**src/rtl/psc_seq_pkg.sv**
```systemverilog
// Shared constants, state encoding and sizing helper for the Parallel/Serial
// converter transfer sequencer.
package psc_seq_pkg;

    localparam logic [1:0] MODE_SHIFT_OUT = 2'd0;
    localparam logic [1:0] MODE_SHIFT_IN  = 2'd1;
    localparam logic [1:0] MODE_PLOAD     = 2'd2;
    localparam logic [1:0] MODE_RSVD      = 2'd3;

    typedef enum logic [1:0] {
        IDLE  = 2'd0,
        ISSUE = 2'd1,
        RUN   = 2'd2,
        DONE  = 2'd3
    } seq_state_e;

    // Nominal conv_start -> conv_finish distance: one cycle per slice plus
    // the converter's load and flush cycles.
    function automatic int exp_cycles(input int length, input int slice_size);
        return length / slice_size + 2;
    endfunction

endpackage

```
**src/rtl/psc_transfer_sequencer_rr_arbiter.sv**
```systemverilog
// Combinational round-robin pick: first set request at or after ptr, wrapping.
// The pointer itself is owned by the sequencer.
module rr_arbiter #(
    parameter int N_REQ = 4
) (
    input  logic [N_REQ-1:0]         req,
    input  logic [$clog2(N_REQ)-1:0] ptr,
    input  logic                     en,
    output logic [N_REQ-1:0]         gnt,
    output logic [$clog2(N_REQ)-1:0] gnt_id,
    output logic                     valid
);

    localparam int ID_W = $clog2(N_REQ);

    logic [ID_W:0] idx;

    always_comb begin
        gnt    = '0;
        gnt_id = '0;
        valid  = 1'b0;
        idx    = '0;
        if (en) begin
            for (int i = 0; i < N_REQ; i++) begin
                // idx is one bit wider so ptr+i never overflows before the wrap
                idx = {1'b0, ptr} + (ID_W + 1)'(i);
                if (idx >= (ID_W + 1)'(N_REQ)) begin
                    idx = idx - (ID_W + 1)'(N_REQ);
                end
                if (!valid && req[idx[ID_W-1:0]]) begin
                    valid                = 1'b1;
                    gnt[idx[ID_W-1:0]]   = 1'b1;
                    gnt_id               = idx[ID_W-1:0];
                end
            end
        end
    end

endmodule

```
**src/rtl/psc_transfer_sequencer.sv**
```systemverilog
// Schedules one shared bit-sliced Parallel/Serial converter among N_REQ
// requesters: round-robin pick, issue, wait for finish or timeout, report.
module psc_transfer_sequencer
    import psc_seq_pkg::*;
#(
    parameter int N_REQ      = 4,
    parameter int LENGTH     = 32,
    parameter int SLICE_SIZE = 4,
    parameter int EXP_CYC    = exp_cycles(LENGTH, SLICE_SIZE),
    parameter int TIMEOUT    = 2 * EXP_CYC
) (
    input  logic                       clk,
    input  logic                       reset,
    input  logic [N_REQ-1:0]           req,
    input  logic [2*N_REQ-1:0]         req_op,
    output logic [N_REQ-1:0]           grant,
    output logic [$clog2(N_REQ)-1:0]   active_id,
    output logic                       busy,
    output logic                       done,
    output logic                       err,
    output logic [1:0]                 conv_mode,
    output logic                       conv_start,
    input  logic                       conv_finish
);

    localparam int ID_W  = $clog2(N_REQ);
    localparam int CNT_W = $clog2(TIMEOUT + 1);
    localparam logic [CNT_W-1:0] CNT_MAX = {CNT_W{1'b1}};
    // The check looks at the pre-increment value, so DONE lands exactly
    // TIMEOUT cycles after conv_start.
    localparam logic [CNT_W-1:0] CNT_LAST = CNT_W'(TIMEOUT - 2);

    seq_state_e        state_q, state_d;
    logic [ID_W-1:0]   ptr_q, ptr_d;
    logic [ID_W-1:0]   id_q, id_d;
    logic [N_REQ-1:0]  gnt_q, gnt_d;
    logic [1:0]        op_q, op_d;
    logic              err_q, err_d;
    logic [CNT_W-1:0]  cnt_q, cnt_d;

    logic              arb_en;
    logic [N_REQ-1:0]  arb_gnt;
    logic [ID_W-1:0]   arb_id;
    logic              arb_valid;

    rr_arbiter #(
        .N_REQ (N_REQ)
    ) u_arb (
        .req    (req),
        .ptr    (ptr_q),
        .en     (arb_en),
        .gnt    (arb_gnt),
        .gnt_id (arb_id),
        .valid  (arb_valid)
    );

    always_ff @(posedge clk) begin
        if (reset) begin
            state_q <= IDLE;
            ptr_q   <= '0;
            id_q    <= '0;
            gnt_q   <= '0;
            op_q    <= MODE_SHIFT_OUT;
            err_q   <= 1'b0;
            cnt_q   <= '0;
        end else begin
            state_q <= state_d;
            ptr_q   <= ptr_d;
            id_q    <= id_d;
            gnt_q   <= gnt_d;
            op_q    <= op_d;
            err_q   <= err_d;
            cnt_q   <= cnt_d;
        end
    end

    always_comb begin
        state_d    = state_q;
        ptr_d      = ptr_q;
        id_d       = id_q;
        gnt_d      = gnt_q;
        op_d       = op_q;
        err_d      = err_q;
        cnt_d      = cnt_q;
        arb_en     = (state_q == IDLE);

        grant      = '0;
        active_id  = '0;
        busy       = (state_q != IDLE);
        done       = 1'b0;
        err        = 1'b0;
        conv_mode  = MODE_SHIFT_OUT;
        conv_start = 1'b0;

        case (state_q)
            IDLE: begin
                if (arb_valid) begin
                    id_d    = arb_id;
                    gnt_d   = arb_gnt;
                    op_d    = req_op[2*arb_id +: 2];
                    ptr_d   = (arb_id == ID_W'(N_REQ - 1)) ? '0 : arb_id + 1'b1;
                    err_d   = 1'b0;
                    state_d = ISSUE;
                end
            end

            ISSUE: begin
                grant     = gnt_q;
                active_id = id_q;
                case (op_q)
                    MODE_PLOAD: begin
                        conv_mode = MODE_PLOAD;
                        state_d   = DONE;
                    end
                    MODE_RSVD: begin
                        err_d   = 1'b1;
                        state_d = DONE;
                    end
                    default: begin
                        conv_mode  = op_q;
                        conv_start = 1'b1;
                        cnt_d      = '0;
                        state_d    = RUN;
                    end
                endcase
            end

            RUN: begin
                grant     = gnt_q;
                active_id = id_q;
                conv_mode = op_q;
                cnt_d     = (cnt_q == CNT_MAX) ? cnt_q : cnt_q + 1'b1;
                // A finish seen in the timeout cycle still counts as success
                if (conv_finish) begin
                    err_d   = 1'b0;
                    state_d = DONE;
                end else if (cnt_q >= CNT_LAST) begin
                    err_d   = 1'b1;
                    state_d = DONE;
                end
            end

            DONE: begin
                grant     = gnt_q;
                active_id = id_q;
                done      = 1'b1;
                err       = err_q;
                state_d   = IDLE;
            end

            default: begin
                state_d = IDLE;
            end
        endcase
    end

endmodule

```
**config.mk**
```make
export PLATFORM = ihp-sg13g2
export DESIGN_NAME = psc_transfer_sequencer
export DESIGN_NICKNAME = d
export VERILOG_FILES = /design/src/rtl/psc_seq_pkg.sv /design/src/rtl/psc_transfer_sequencer_rr_arbiter.sv /design/src/rtl/psc_transfer_sequencer.sv
export SDC_FILE = /design/constraint.sdc
export NUM_CORES = 1
export LEC_CHECK = 0
export BUFFER_PORTS_ARGS = -buffer_cell sg13g2_buf_2
export CAP_MARGIN = 30
export CORE_MARGIN = 25
export CORE_UTILIZATION = 57
export DETAILED_ROUTE_END_ITERATION = 8
export PLACE_DENSITY = 0.92
export RECOVER_POWER = 25
export SYNTH_ARGS = -nofsm -noshare
export SYNTH_HDL_FRONTEND = slang
export SYNTH_HIERARCHICAL = 1
export SYNTH_SLANG_ARGS = --single-unit
```
**constraint.sdc**
```tcl
create_clock -name clk -period 1.7 [get_ports clk]
set_input_delay 0.085 -clock clk [delete_from_list [all_inputs] [get_ports clk]]
set_output_delay 0.085 -clock clk [all_outputs]
set_load 0.005 [all_outputs]
```
Word-level counts from Yosys, hierarchy flattened
Cells that the tools add are included.
{"block": "totals", "input_bits": 15, "out_inout_bits": 12, "reg_bits": 18, "word_cells": 131}
{"block": "classes", "n_eq_ne": 12, "n_mux": 66, "n_lt_le_gt_ge": 13, "n_addsub": 9, "shifts": 1, "n_bitwise": 3, "reduce_logical": 20}
{"cell": "$mux W2", "n": 18}
{"cell": "$mux W4", "n": 8}
{"cell": "$mux W1", "n": 25}
{"cell": "$lt A2 B3 Y1 const B", "n": 4}
{"cell": "$or A4 B4 Y4", "n": 3}
{"cell": "$eq A2 B2 Y1 const B", "n": 5}
{"cell": "$mux W5", "n": 2}
{"cell": "$pmux W5 S2", "n": 1}
{"cell": "$ge A3 B3 Y1 const B", "n": 3}
{"cell": "$bmux W1 S2", "n": 4}
{"cell": "$demux W1 S2", "n": 4}
{"cell": "$ge A2 B1 Y1 const B", "n": 4}
{"cell": "$pmux W2 S2", "n": 2}
{"cell": "$pmux W2 S4", "n": 1}
{"cell": "$shiftx A8 B4 Y2", "n": 1}
{"cell": "$sub A2 B1 Y2 const B", "n": 4}
{"cell": "$logic_and A1 B1 Y1", "n": 7}
{"cell": "$add A2 B2 Y3 const B", "n": 2}
{"cell": "$ne A2 B2 Y1 const B", "n": 3}
{"cell": "$add A5 B1 Y5 const B", "n": 1}
{"cell": "$eq A5 B5 Y1 const B", "n": 1}
{"cell": "$ge A5 B5 Y1 const B", "n": 1}
{"cell": "$reduce_and A2 Y1", "n": 2}
{"cell": "$reduce_and A4 Y1", "n": 1}
{"cell": "14 further kinds", "n": 17}

Depth between registers and ports, before layout
Gate-level depths: netlist of run 1.
{"block": "depth", "depth_word": 21, "ltp_mapped": 8, "depth_no_buf": 8}

Cells and area by module
Netlist of run 1, hierarchy kept.
{"module": "psc_transfer_sequencer", "cells_per_inst": 128, "area_per_inst_um2": 2066.5, "n_inst": 1, "seq_area_each_um2": 881.8}
{"module": "rr_arbiter", "cells_per_inst": 41, "area_per_inst_um2": 370.1, "n_inst": 1, "seq_area_each_um2": 0.0}

Worst setup path after synthesis of run 1
OpenSTA, ideal clock, no wires.
{"block": "synth_path", "path_kind": "register to register", "start": "register ptr_q[1]", "end": "register op_q[0]", "path_slack_ps": 308, "period_less_slack_ps": 1392, "t_required_ps": 1570, "n_path_buf": 0, "stages_incl_launch_ff": 8, "t_arrival_ps": 1263, "path_cell_list": "dfrbpq_1 > mux2_1 > a221oi_1 > inv_1 > a21oi_1 > mux4_1 > nand2_2 > a21oi_2"}
{"block": "synth_via", "elab_chain_cells": 20, "elab_cells_between_ends": 48, "classes_between": "add/sub (7); order compare (4); shift (1); mux (29); reduce/logical (7)"}
{"item": "start: declaration", "line": "psc_transfer_sequencer.sv:34", "source": "logic [ID_W-1:0] ptr_q, ptr_d;"}
{"item": "start signal: assignment", "line": "psc_transfer_sequencer.sv:68", "source": "ptr_q <= ptr_d;"}
{"item": "$ge A2 B3 Y1 / $sub A2 B1 Y2 (equally long branches)", "line": "psc_transfer_sequencer_rr_arbiter.sv:27, psc_transfer_sequencer_rr_arbiter.sv:28"}
{"item": "$mux W2", "line": "psc_transfer_sequencer_rr_arbiter.sv:27", "source": "if (idx >= (ID_W + 1)'(N_REQ)) begin"}
{"item": "$mux W2", "line": "psc_transfer_sequencer_rr_arbiter.sv:23", "source": "if (en) begin"}
{"item": "$bmux W1 S2", "line": "psc_transfer_sequencer_rr_arbiter.sv:30", "source": "if (!valid && req[idx[ID_W-1:0]]) begin"}
{"item": "$mux W1 (not written as such)", "line": "psc_transfer_sequencer_rr_arbiter.sv:30"}
{"item": "$mux W1", "line": "psc_transfer_sequencer_rr_arbiter.sv:30"}
{"item": "$mux W1", "line": "psc_transfer_sequencer_rr_arbiter.sv:23"}
{"item": "$logic_not A1 Y1", "line": "psc_transfer_sequencer_rr_arbiter.sv:30"}
{"item": "[5 not listed]"}
{"item": "$mux W1", "line": "psc_transfer_sequencer_rr_arbiter.sv:30"}
{"item": "$mux W1", "line": "psc_transfer_sequencer_rr_arbiter.sv:23"}
{"item": "$logic_not A1 Y1", "line": "psc_transfer_sequencer_rr_arbiter.sv:30"}
{"item": "$logic_and A1 B1 Y1", "line": "psc_transfer_sequencer_rr_arbiter.sv:30"}
{"item": "$mux W2 *", "line": "psc_transfer_sequencer_rr_arbiter.sv:30"}
{"item": "$mux W2 *", "line": "psc_transfer_sequencer_rr_arbiter.sv:23"}
{"item": "via arb_id[0]", "line": "psc_transfer_sequencer.sv:43", "source": "logic [ID_W-1:0] arb_id;"}
{"item": "$shiftx A8 B4 Y2 *", "line": "psc_transfer_sequencer.sv:100", "source": "op_d = req_op[2*arb_id +: 2];"}
{"item": "end signal: assignment", "line": "psc_transfer_sequencer.sv:71", "source": "op_q <= op_d;"}
{"item": "end: declaration", "line": "psc_transfer_sequencer.sv:37", "source": "logic [1:0] op_q, op_d;"}
The timed path passes the listed nets; every way through them passes the cells marked *. The select of a mux whose other input is x is not followed.
A chain may end at the register's enable or synchronous reset.

Worst setup path after layout of run 1
{"block": "layout_path", "start": "register ptr_q[1]", "end": "register ptr_q[1]"}
{"block": "layout_via", "elab_chain_cells": 21, "elab_cells_between_ends": 50, "classes_between": "add/sub (8); order compare (4); eq/ne (1); mux (30); reduce/logical (7)"}
{"item": "$ge A2 B3 Y1 / $sub A2 B1 Y2 (equally long branches)", "line": "psc_transfer_sequencer_rr_arbiter.sv:27, psc_transfer_sequencer_rr_arbiter.sv:28"}
{"item": "$mux W2", "line": "psc_transfer_sequencer_rr_arbiter.sv:27"}
{"item": "$mux W2", "line": "psc_transfer_sequencer_rr_arbiter.sv:23"}
{"item": "$bmux W1 S2", "line": "psc_transfer_sequencer_rr_arbiter.sv:30"}
{"item": "$mux W1 (not written as such)", "line": "psc_transfer_sequencer_rr_arbiter.sv:30"}
{"item": "$mux W1", "line": "psc_transfer_sequencer_rr_arbiter.sv:30"}
{"item": "$mux W1", "line": "psc_transfer_sequencer_rr_arbiter.sv:23"}
{"item": "$logic_not A1 Y1", "line": "psc_transfer_sequencer_rr_arbiter.sv:30"}
{"item": "[6 not listed]"}
{"item": "$mux W1", "line": "psc_transfer_sequencer_rr_arbiter.sv:23"}
{"item": "$logic_not A1 Y1", "line": "psc_transfer_sequencer_rr_arbiter.sv:30"}
{"item": "$logic_and A1 B1 Y1", "line": "psc_transfer_sequencer_rr_arbiter.sv:30"}
{"item": "$mux W2 *", "line": "psc_transfer_sequencer_rr_arbiter.sv:30"}
{"item": "$mux W2 *", "line": "psc_transfer_sequencer_rr_arbiter.sv:23"}
{"item": "via arb_id[0]", "line": "psc_transfer_sequencer.sv:43"}
{"item": "$add A2 B1 Y2 / $eq A2 B2 Y1 (equally long branches)", "line": "psc_transfer_sequencer.sv:101", "source": "ptr_d = (arb_id == ID_W'(N_REQ - 1)) ? '0 : arb_id + 1'b1;"}
{"item": "$mux W2 *", "line": "psc_transfer_sequencer.sv:101"}
Marked as above.

==> impl_results.md, run 1 <==
* Rel. slew slack at roughly nine tenths
* Clock-pin slew on the worst setup and hold paths at ~0.070 ns
* TritonCTS clock tree: built
* Synth warnings at 4
* Detailed Route WL at roughly 5000 µm
* Endpoint class of the critical path: register
* DR WL/cell at approximately 23 µm
* Crit Path Max Fanout at 6
* Largest net degree at the start of global routing at 8
* Total grt overflow at 0
* Core area at just under 4000 µm²
* Switching share of power at 36.2%
* Leakage at slightly above 80 nW
* CTS Hold Bufs at 0
* Post-CTS setup repair buffer count at 0
* Syn Area/Cell at 14.4 µm²
* TritonCTS buffer count at 5
* N_diodes at 0
* Die height at 115 µm
* Area leader, netlist: dfrbpq_1
* Max cap viols at 0
* Post-DR vias/cell at a little over 6
* Initial DRC Count at 117
* Net Switching at 0.627 mW
* Clk buf depth at 2
* Tcrit/Tclk final at about nine tenths
* Register area share after synthesis at between 30% and 40%
* Int Power at roughly 1.1 mW
* Min Tclk post-route at 1.55 ns
* Fmax at approximately 650 MHz
* Vias at between 1,000 and 1,500
* Synth top area share at about 36%
* Layout fillers at 203
* Critical path startpoint category: register
* Post-layout nets at between 200 and 250
* Worst path slowest cell: dfrbpq_1
* WP data arrival at about 1.6 ns
* Pre-antenna DRT Iters at 4
* Final Max Slew Viols at 0
* Clock Skew at 0.0131 ns
* Top cells by area, synth: dfrbpq_1 (36%), a21oi_1 (7.1%), a21oi_2 (5.4%)
* Critical path type: register to register
* CP Data Required Time at roughly 1.8 ns
* Final Power at about 1.7 mW
* Initial antenna violation count at 0
* Seq cells post-synth at 18
* Final TNS setup at 0 ns
* Bufs and invs on worst path at 2
* Vias in the first global route at between 1,000 and 1,500
* Max-fanout violation count at 0
* Sink Count at 18
* Metal3 wire len at ~2000 µm
* Min-Delay Path Class: input pin to register
* Mapped Cells at about 170
* H-tree lvl count at 2
* Status: completed
* Flop pwr share at between 40% and 50%
* Hold Vio Cnt, Final at 0
* Ports at 27
* Worst VDD drop at between 0.004 and 0.005 V
* Share of total power in the clock network at under 10%
* Inserted tap cell count at 0
* Cts repair resizes at 0
* Slew @ Worst Pin at between 0.2 and 0.3 ns
* Metal2 wire length at 2830 µm
* Comb pwr share at between 40% and 50%
* DRC Markers at 0
* CTS Root Cell: buf_2
* Worst path max stage delay at approximately 0.27 ns
* Cell breakdown of the critical path: mux2_1 > a221oi_1 > inv_1 > a21oi_1 > buf_1 > xor2_1 > nor2_1 > nor3_2
* Skew-Pair Late Insertion Delay at 0.20 ns
* WL Metal4 at 257 µm
* GP Congestion at around 0.51
* Routed Antenna Nets at 0
* Top delay family on crit path: compound AO/OA/AOI/OAI gates
* Pwr Density at 618 nW/µm²
* # rows at 16
* # port buffers at 26
* Initial Util at between 60% and 70%
* Die area at 13,300 µm²
* Area growth syn-to-layout at 15.0%
* Ratio of cells with drive above 1 in the final layout at 22.3%
* Post-detail-place hpwl at 4220 µm
* First-pass GRT wire length at roughly 8300 µm
* Syn Std Cell Area at 2440 µm²
* RSZ-0062 raised after global routing: no
* Cell variety after synth at 34
* Setup violators final at 0
* Total track usage at ~5.4%
* Die width at between 100 and 150 µm
registers in the layout, indices dropped and copies added (netlist names):
signal	flops
gnt_q	4
id_q	2
state_q	2
ptr_q	2
op_q	2
cnt_q	5
err_q	1
Yosys cell counts:
cell type and count:
nor2b_1 9, a21oi_1 19, buf_16 1, nand2b_1 6, or3_1 2, nand3b_1 2, nor3_2 1, a21o_1 1
xor2_1 1, or2_1 3, nor4_1 1, buf_1 1, o21ai_1 14, nor2_1 10, and2_1 6, mux4_1 2
inv_1 12, nor2_2 2, nand2b_2 1, nand2_1 15, and4_1 1, dfrbpq_1 18, buf_2 2, buf_8 1
a21oi_2 9, tiehi 1, nor2b_2 1, buf_4 2, nand2_2 10, mux2_1 1, a221oi_1 3, and3_1 2
nand3_1 5, a22oi_1 4
path summary, 6_finish.rpt:
| path | from | slack, ns | end | depth (start not counted) |
|---|---|---|---|---|
| max | ptr_q[1] | 0.15 | ptr_q[1] | 8 |
| min | reset | 0.05 | gnt_q[0] | 2 |
| max reg2reg | ptr_q[1] | 0.15 | ptr_q[1] | 8 |
| min reg2reg | gnt_q[3] | 0.32 | gnt_q[3] | 2 |
final cells by class:
| type | count | area (µm²) | share of cell area, % |
|---|---|---|---|
| inverter | 12 | 65.3 | 2.33 |
| multi-input combinational | 131 | 1350 | 48.2 |
| clock inverter | 2 | 10.9 | 0.388 |
| clock buffer | 5 | 45.4 | 1.62 |
| timing repair buffer | 38 | 318 | 11.3 |
| sequential | 18 | 882 | 31.5 |
| tie | 18 | 131 | 4.66 |
cells in the final DEF, fill, tap and decap left out, types with 2 or more instances in the layout:
cell type  count
a221oi_1       3
or3_1          2
and2_1         6
a21oi_2        9
tiehi         18
nor2_1        11
nand2_1       16
nor2b_1        9
nand2b_1       6
a21oi_1       19
buf_1         15
dfrbpq_1      18
buf_2         28
mux4_1         2
inv_1         14
and3_1         2
nand2_2        9
nand3b_1       2
a22oi_1        4
nand3_1        5
o21ai_1       14
or2_1          3
power by group through the flow:
stage	Sequential (mW)	Combinational (mW)	Clock (mW)
final	0.779	0.789	0.165
after global routing	0.790	0.872	0.188
after CTS	0.780	0.788	0.168
after detailed placement	0.791	0.787	0
after global placement	0.785	0.748	0
after floorplan	0.765	0.661	0
through the flow:
stage	cell area [µm²]	worst slack, ns	utilization (%)	cells	hold WS, ns
detailed placement	2760	0.198	70.4	217	0.260
global route	2800	0.0517	71.5	224	0.0285
CTS	2820	0.175	71.9	224	0.0427
finish	2800	0.153	71.5	224	0.0464
global placement	2760	0.327	70.4	217	0.255
floorplan	2560	0.308	-	186	0.256
logic make-up after synthesis:
logic type | after synthesis | share of synthesized area, %
muxes | 3 | 3.87
other | 1 | 0.298
buffers and inverters | 19 | 7.74
DFF | 18 | 36.2
and+or+nand+nor | 77 | 29.6
AOI/OAI and AO/OA | 50 | 21.7
xor gates and xnor gates | 1 | 0.596
routing by layer:
metal	part of all wire, %	GRT usage, %	vias up
Metal1	-	-	685
Metal4	5.0	0.474	0
Metal3	39	7.31	54
Metal5	0	0	-
Metal2	56	14.8	619
Power figures use the tool's default switching activity.
==> run 2, diff against run 1 <==
ABC_AREA = 1   (was default)
PLACE_DENSITY = 0.91   (was 0.92)
==> run 2 against run 1 <==
  * Sequential share of layout area is 1.1 points lower
  * First-iteration DRC count is 0.85% higher
  * Utilization is 2.7 points lower
  * Clock skew is 0.0086 ns lower
  * Die area is 1.6% higher
  * Cell count is 19% higher
  * Critical path depth is 6 higher
  * Register-to-register slack hardly changed
  * Non-clock buffer count is 1 lower
  * Setup slack hardly changed
  * Total power is 17% higher
  * Synthesized cell count is 24% higher
  * Largest cell class unchanged
  * Highest routed layer unchanged
==> impl_results.md, run 2 <==
* Critical path startpoint category: register (unchanged)
* Seq cells post-synth at 18 (unchanged)
* Area growth syn-to-layout at 16.1% (was 15.0%)
* Synth top area share at 35.2% (was 36.2%)
* Routed Antenna Nets at 0 (unchanged)
* Mapped Cells at 209 (was 169)
* Clk buf depth at 2 (unchanged)
* Final Max Slew Viols at 0 (unchanged)
* Vias in the first global route at 1,377 (was 1,365)
* # port buffers at 26 (unchanged)
* HP Start: reset (unchanged)
* Final Power at 2.02 mW (was 1.73 mW)
* Final Worst Setup Slack at 0.153 ns (about the same)
* Syn Area/Cell at 12.0 µm² (was 14.4 µm²)
* Area leader, netlist: dfrbpq_1 (unchanged)
* TritonCTS clock tree: built (unchanged)
* Most frequent cells in the layout: nand2_1 (39), inv_1 (30), buf_2 (29) (was buf_2 (28), a21oi_1 (19), dfrbpq_1 (18), tiehi (18), nand2_1 (16))
* DRC Markers at 0 (unchanged)
* Top cells by area, synth: dfrbpq_1 (35%), nand2_1 (11%), a21oi_1 (9.4%) (was dfrbpq_1 (36%), a21oi_1 (7.1%), a21oi_2 (5.4%))
* Commonest cells post-synth: nand2_1 (39), inv_1 (28), a21oi_1 (26) (was a21oi_1 (19), dfrbpq_1 (18), nand2_1 (15))
* Total grt overflow at 0 (unchanged)
* Largest net degree at the start of global routing at 9 (was 8)
* Reg-to-Reg Start: ptr_q[0] (was ptr_q[1])
* Detailed Route WL at 4730 µm (was 5090 µm)
* Endpoint class of the critical path: register (unchanged)
* N_diodes at 0 (unchanged)
* Synth warnings at 4 (unchanged)
* Initial antenna violation count at 0 (unchanged)
* Sink Count at 18 (unchanged)
* GP Congestion at 0.528 (was 0.508)
* Reg with most FFs: cnt_q (unchanged)
* Skew-Pair Late Insertion Delay at 0.19 ns (was 0.20 ns)
* Leakage at 89.6 nW (was 81.5 nW)
* Post-detail-place hpwl at 3910 µm (was 4220 µm)
* Crit Path Max Fanout at 7 (was 6)
* Hold endpoint: cnt_q[1] (was gnt_q[0])
* Biggest regs: cnt_q x5, gnt_q x4 (unchanged)
* Clock-pin slew on the worst setup and hold paths at 0.06 ns (was 0.07 ns)
* Syn Std Cell Area at 2510 µm² (was 2440 µm²)
* CTS Root Cell: buf_2 (unchanged)
* WP data arrival at 1.62 ns (was 1.63 ns)
* Vias at 1,393 (was 1,358)
* Initial Util at 59.3% (was 62.2%)
* Most common cell after layout, fill and taps aside: nand2_1 (was buf_2)
* Min-Delay Path Class: input pin to register (unchanged)
* Status: completed (unchanged)
* Worst path max stage delay at 0.23 ns (was 0.27 ns)
* Worst VDD drop at 0.0161 V (was 0.00475 V)
* Die width at 116 µm (was 115 µm)
* Setup violators final at 0 (unchanged)
* # rows at 17 (was 16)
* Post-DR vias/cell at 5.24 (was 6.06)
* Initial DRC Count at 118 (was 117)
* Final core utilization at 68.9% (was 71.5%)
* Dpl ws at -0.0231 ns (was 0.198 ns)
* Register area share after synthesis at 35.2% (was 36.2%)
* Pwr Density at 695 nW/µm² (was 618 nW/µm²)
* First-pass GRT wire length at 7840 µm (was 8330 µm)
* Max cap viols at 0 (unchanged)
* Ports at 27 (unchanged)
* R2R setup slack at 0.15 ns (about the same)
* Worst hold path cell count at 2 (unchanged)
* Rel. slew slack at 92.9% (was 89.1%)
* CTS Hold Bufs at 0 (unchanged)
* Ratio of cells with drive above 1 in the final layout at 18.0% (was 22.3%)
* Hold Vio Cnt, Final at 0 (unchanged)
* Critical path type: register to register (unchanged)
* Core area at 4230 µm² (was 3920 µm²)
* R2r endpoint: ptr_q[1] (unchanged)
* Worst path slowest cell: dfrbpq_2 (was dfrbpq_1)
* Pre-antenna DRT Iters at 4 (unchanged)
* Fmax at 646 MHz (about the same)
* Slew @ Worst Pin at 0.179 ns (was 0.272 ns)
* Die height at 116 µm (was 115 µm)
* Die area at 13,500 µm² (was 13,300 µm²)
* Predominant post-synthesis flop cell: dfrbpq_1 (unchanged)
* Layout fillers at 251 (was 203)
* R2R depth at 14 (was 8)
* CP Data Required Time at 1.77 ns (was 1.78 ns)
* H-tree lvl count at 2 (unchanged)
* Max reg flops at 5 (unchanged)
* Post-layout nets at 281 (was 239)
* Total track usage at 5.03% (was 5.40%)
* Clock Skew at 0.00451 ns (was 0.0131 ns)
* DR WL/cell at 17.8 µm (was 22.7 µm)
* Cell variety after synth at 24 (was 34)
* Top-count cell post-synth: nand2_1 (was a21oi_1)
* Max-fanout violation count at 0 (unchanged)
* Inserted tap cell count at 0 (unchanged)
* Min Tclk post-route at 1.55 ns (about the same)
* Cell breakdown of the critical path: buf_2 > xor2_1 > nand2_1 > nand2_2 > inv_1 > nand3_1 > nand2_1 > nor2_1 > nor2_2 > inv_1 > nor2_2 > inv_2 > o21ai_1 > a21oi_1 (was mux2_1 > a221oi_1 > inv_1 > a21oi_1 > buf_1 > xor2_1 > nor2_1 > nor3_2)
* TritonCTS buffer count at 5 (unchanged)
* Tcrit/Tclk final at 91.0% (about the same)
## run 2: cell count changes after synthesis, moves of 9 or more
cell	before	now
a21oi_2	9	0
nand2_1	15	39
nand3_1	5	18
nor2_1	10	24
inv_1	12	28
## run 2: what timing repair did
item | CTS | global route
pin swaps | 0 | 1
hold endpoints to repair | 0 | 0
gates cloned | 0 | 0
setup endpoints to repair | 3 | 4
setup buffers | 0 | 1
resized for setup | 1 | 2
## run 2: area by class of cell
cell class | instances | area [µm²] | area share, %
clock inverter | 2 | 10.9 | 0.374
tie | 18 | 131 | 4.49
timing repair buffer | 37 | 312 | 10.7
sequential | 18 | 884 | 30.4
inverter | 33 | 192 | 6.61
clock buffer | 5 | 45.4 | 1.56
multi-input combinational | 153 | 1340 | 45.9
## run 2: power breakdown
part           internal (mW)  switching [mW]  total (mW)
logic                  0.388           0.651        1.04
registers              0.758          0.0678       0.826
clock network         0.0620          0.0953       0.157
## run 2: how the worst max path moves through the flow
| stage | from | to | slack [ns] | cells after the start |
|---|---|---|---|---|
| floorplan | ptr_q[0] | ptr_q[1] | 0.30 | 15 |
| global placement | ptr_q[0] | ptr_q[1] | 0.09 | 14 |
| detailed placement | ptr_q[0] | ptr_q[1] | -0.02 | 14 |
| CTS | ptr_q[0] | op_q[1] | 0.06 | 13 |
| global route | ptr_q[0] | ptr_q[1] | -0.002 | 14 |
| finish | ptr_q[0] | ptr_q[1] | 0.15 | 14 |
## run 2: logic make-up after synthesis
logic type	after synthesis	share of synthesized area (%)
buf+inv	37	11.3
xor+xnor	2	1.16
simple gates	113	37.5
compound gates	36	13.2
flops	18	35.2
mux	2	1.45
other cells	1	0.289
## run 2: layer usage
layer	vias up	routed length (µm)	GRT usage (%)
Metal5	-	0	0
Metal4	0	131	0
Metal3	28	2120	7.98
Metal2	588	2480	12.6
Metal1	777	-	-
## run 2: critical path: cells and delay by family, from the launching register on
kind | cells | cell delay, ns
buffers and inverters | 4 | 0.35
AOI/OAI and AO/OA | 2 | 0.12
DFF | 1 | 0.23
and+or+nand+nor | 7 | 0.63
xor gates and xnor gates | 1 | 0.11
## run 2: per-stage QoR
stage,cell area [µm²],hold slack (ns),TNS (ns),std cells
finish,2910,0.0545,0,266
CTS,2910,0.0501,0,265
global route,2910,0.0397,-0.00240,266
floorplan,2630,0.269,0,226
detailed placement,2850,0.258,-0.0494,258
global placement,2850,0.257,0,258
==> run 3, diff against run 2 <==
PLACE_DENSITY = 0.81   (was 0.91)
==> run 3 against run 2 <==
  * First-iteration DRC count shrank 62%
  * Sequential cell count is the same
  * Setup slack lost 0.0055 ns
  * Die area unchanged
  * Clock power is 3% higher
  * Hold slack worse by 0.0025 ns
  * Combinational power about the same
  * Utilization is 0.30 points higher
  * Sequential share of layout area down 0.13 points
  * Global-route usage fell by 0.17 points
  * Sequential power down 1%
  * Critical path type unchanged
==> impl_results.md, run 3 (synthesized netlist as in run 2, its figures left out) <==
* Status: completed (unchanged)
* Vias at 1,388 (was 1,393)
* DR WL/cell at 17.7 µm (was 17.8 µm)
* Critical path type: register to register (unchanged)
* CP Data Required Time at 1.79 ns (was 1.77 ns)
* R2R depth at 15 (was 14)
* HP Start: reset (unchanged)
* Ratio of cells with drive above 1 in the final layout at 17.9% (was 18.0%)
* Die area at 13,500 µm² (unchanged)
* Pwr Density at 699 nW/µm² (was 695 nW/µm²)
* N_diodes at 0 (unchanged)
* TritonCTS clock tree: built (unchanged)
* Tcrit/Tclk final at 91.4% (was 91.0%)
* CTS Hold Bufs at 0 (unchanged)
* Endpoint class of the critical path: register (unchanged)
* Reg-to-Reg Start: ptr_q[0] (unchanged)
* Clock Skew at 0.0124 ns (was 0.00451 ns)
* Initial Util at 59.3% (unchanged)
* CTS Root Cell: buf_2 (unchanged)
* Post-detail-place hpwl at 3840 µm (was 3910 µm)
* Cells after DPL at 256 (was 258)
* Min Tclk post-route at 1.55 ns (about the same)
* Fmax at 644 MHz (was 646 MHz)
* DRC Markers at 0 (unchanged)
* Worst hold path cell count at 2 (unchanged)
* Total track usage at 4.86% (was 5.03%)
* # rows at 17 (unchanged)
* Clk buf depth at 2 (unchanged)
* Die width at 116 µm (unchanged)
* Most frequent cells in the layout: nand2_1 (39), inv_1 (30), buf_2 (28) (was nand2_1 (39), inv_1 (30), buf_2 (29))
* Initial antenna violation count at 0 (unchanged)
* Largest net degree at the start of global routing at 9 (unchanged)
* Max-fanout violation count at 0 (unchanged)
* Slew @ Worst Pin at 0.160 ns (was 0.179 ns)
* Leakage at 87.7 nW (was 89.6 nW)
* Max reg flops at 5 (unchanged)
* GP Congestion at 0.525 (was 0.528)
* Initial DRC Count at 45 (was 118)
* Post-layout nets at 283 (was 281)
* Dpl ws at 0.00871 ns (was -0.0231 ns)
* Pre-antenna DRT Iters at 4 (unchanged)
* Sequential cell area at 884 µm² (unchanged)
* Setup violators final at 0 (unchanged)
* Worst VDD drop at 0.0152 V (was 0.0161 V)
* Detailed Route WL at 4750 µm (was 4730 µm)
* Routed Antenna Nets at 0 (unchanged)
* Final TNS setup at 0 ns (unchanged)
* Ports at 27 (unchanged)
* Vias in the first global route at 1,411 (was 1,377)
* Skew-Pair Late Insertion Delay at 0.20 ns (was 0.19 ns)
* Sink Count at 18 (unchanged)
* Crit Path Max Fanout at 6 (was 7)
* Die height at 116 µm (unchanged)
* Post-Layout Cell Count at 268 (was 266)
* First-pass GRT wire length at 7740 µm (was 7840 µm)
* Hold Vio Cnt, Final at 0 (unchanged)
* Final Max Slew Viols at 0 (unchanged)
* Total grt overflow at 0 (unchanged)
* Min-Delay Path Class: input pin to register (unchanged)
* Hold endpoint: cnt_q[3] (was cnt_q[1])
* Rel. slew slack at 93.6% (was 92.9%)
* TritonCTS buffer count at 5 (unchanged)
* Inserted tap cell count at 0 (unchanged)
* Clock-pin slew on the worst setup and hold paths at 0.07 ns (was 0.06 ns)
* H-tree lvl count at 2 (unchanged)
* R2R setup slack at 0.15 ns (about the same)
* Core area at 4230 µm² (unchanged)
* Layout fillers at 255 (was 251)
* Final core utilization at 69.2% (was 68.9%)
* # port buffers at 26 (unchanged)
* Reg with most FFs: cnt_q (unchanged)
* Most common cell after layout, fill and taps aside: nand2_1 (unchanged)
* Final Worst Setup Slack at 0.147 ns (was 0.153 ns)
* Post-DR vias/cell at 5.18 (was 5.24)
* Area growth syn-to-layout at 16.6% (was 16.1%)
* Biggest regs: cnt_q x5, gnt_q x4 (unchanged)
* Hold WS at 0.0520 ns (was 0.0545 ns)
* Max cap viols at 0 (unchanged)
* Critical path startpoint category: register (unchanged)
* WP data arrival at 1.64 ns (was 1.62 ns)
* R2r endpoint: ptr_q[1] (unchanged)
* Area occupied by multi-input gates at 1340 µm² (about the same)
run 3: cell type report:
class                   count  area share (%)
inverters                  33            6.46
tie cells                  18            4.47
repair buffers             39            11.1
clock buffers               5            1.55
clock inverters             2           0.372
multi-input cells         153            45.8
flip-flops and latches     18            30.2
run 3: through the flow:
stage | cell area, µm² | total power [mW]
floorplan | 2630 | 1.65
global placement | 2830 | 1.83
detailed placement | 2830 | 1.84
CTS | 2890 | 2.00
global route | 2920 | 2.21
finish | 2920 | 2.04
run 3: critical path, stage by stage (launching register included):
cell and delay (ns):
dfrbpq_2 0.22, buf_1 0.10, nand2_1 0.05, nand2_1 0.09, nand2_1 0.07, nand2_2 0.10
nor2_2 0.11, nand3_1 0.09, nand2_1 0.09, nor2_1 0.06, nor2_2 0.11, inv_1 0.10
nor2_2 0.10, inv_2 0.04, o21ai_1 0.08, a21oi_1 0.04
run 3: per-layer routing:
| metal | global-route usage [%] | routed length, µm | vias to the layer above |
|---|---|---|---|
| Metal1 | - | - | 780 |
| Metal2 | 11.0 | 2410 | 582 |
| Metal3 | 8.68 | 2230 | 26 |
| Metal4 | 0 | 106 | 0 |
| Metal5 | 0 | 0 | - |
run 3: worst max-delay path by stage:
stage                        start        to  slack, ns  cells after the start
after detailed placement  ptr_q[0]  ptr_q[1]      0.009                     14
after floorplan           ptr_q[0]  ptr_q[1]       0.30                     15
final                     ptr_q[0]  ptr_q[1]       0.15                     15
after global routing      ptr_q[0]  ptr_q[1]     -0.007                     15
after CTS                 ptr_q[0]   op_q[0]       0.08                     12
after global placement    ptr_q[0]  ptr_q[1]       0.07                     14
run 3: timing repair:
action | in CTS | in global routing
hold endpoints to repair | 0 | 0
setup buffers | 0 | 5
setup endpoints to repair | 2 | 5
gates resized for setup | 1 | 3
pin swaps | 0 | 1
run 3: where the power goes:
part / internal, mW / switching, mW
clock network: 0.0622 / 0.0999
logic: 0.395 / 0.669
registers: 0.757 / 0.0589
total: 1.21 / 0.828
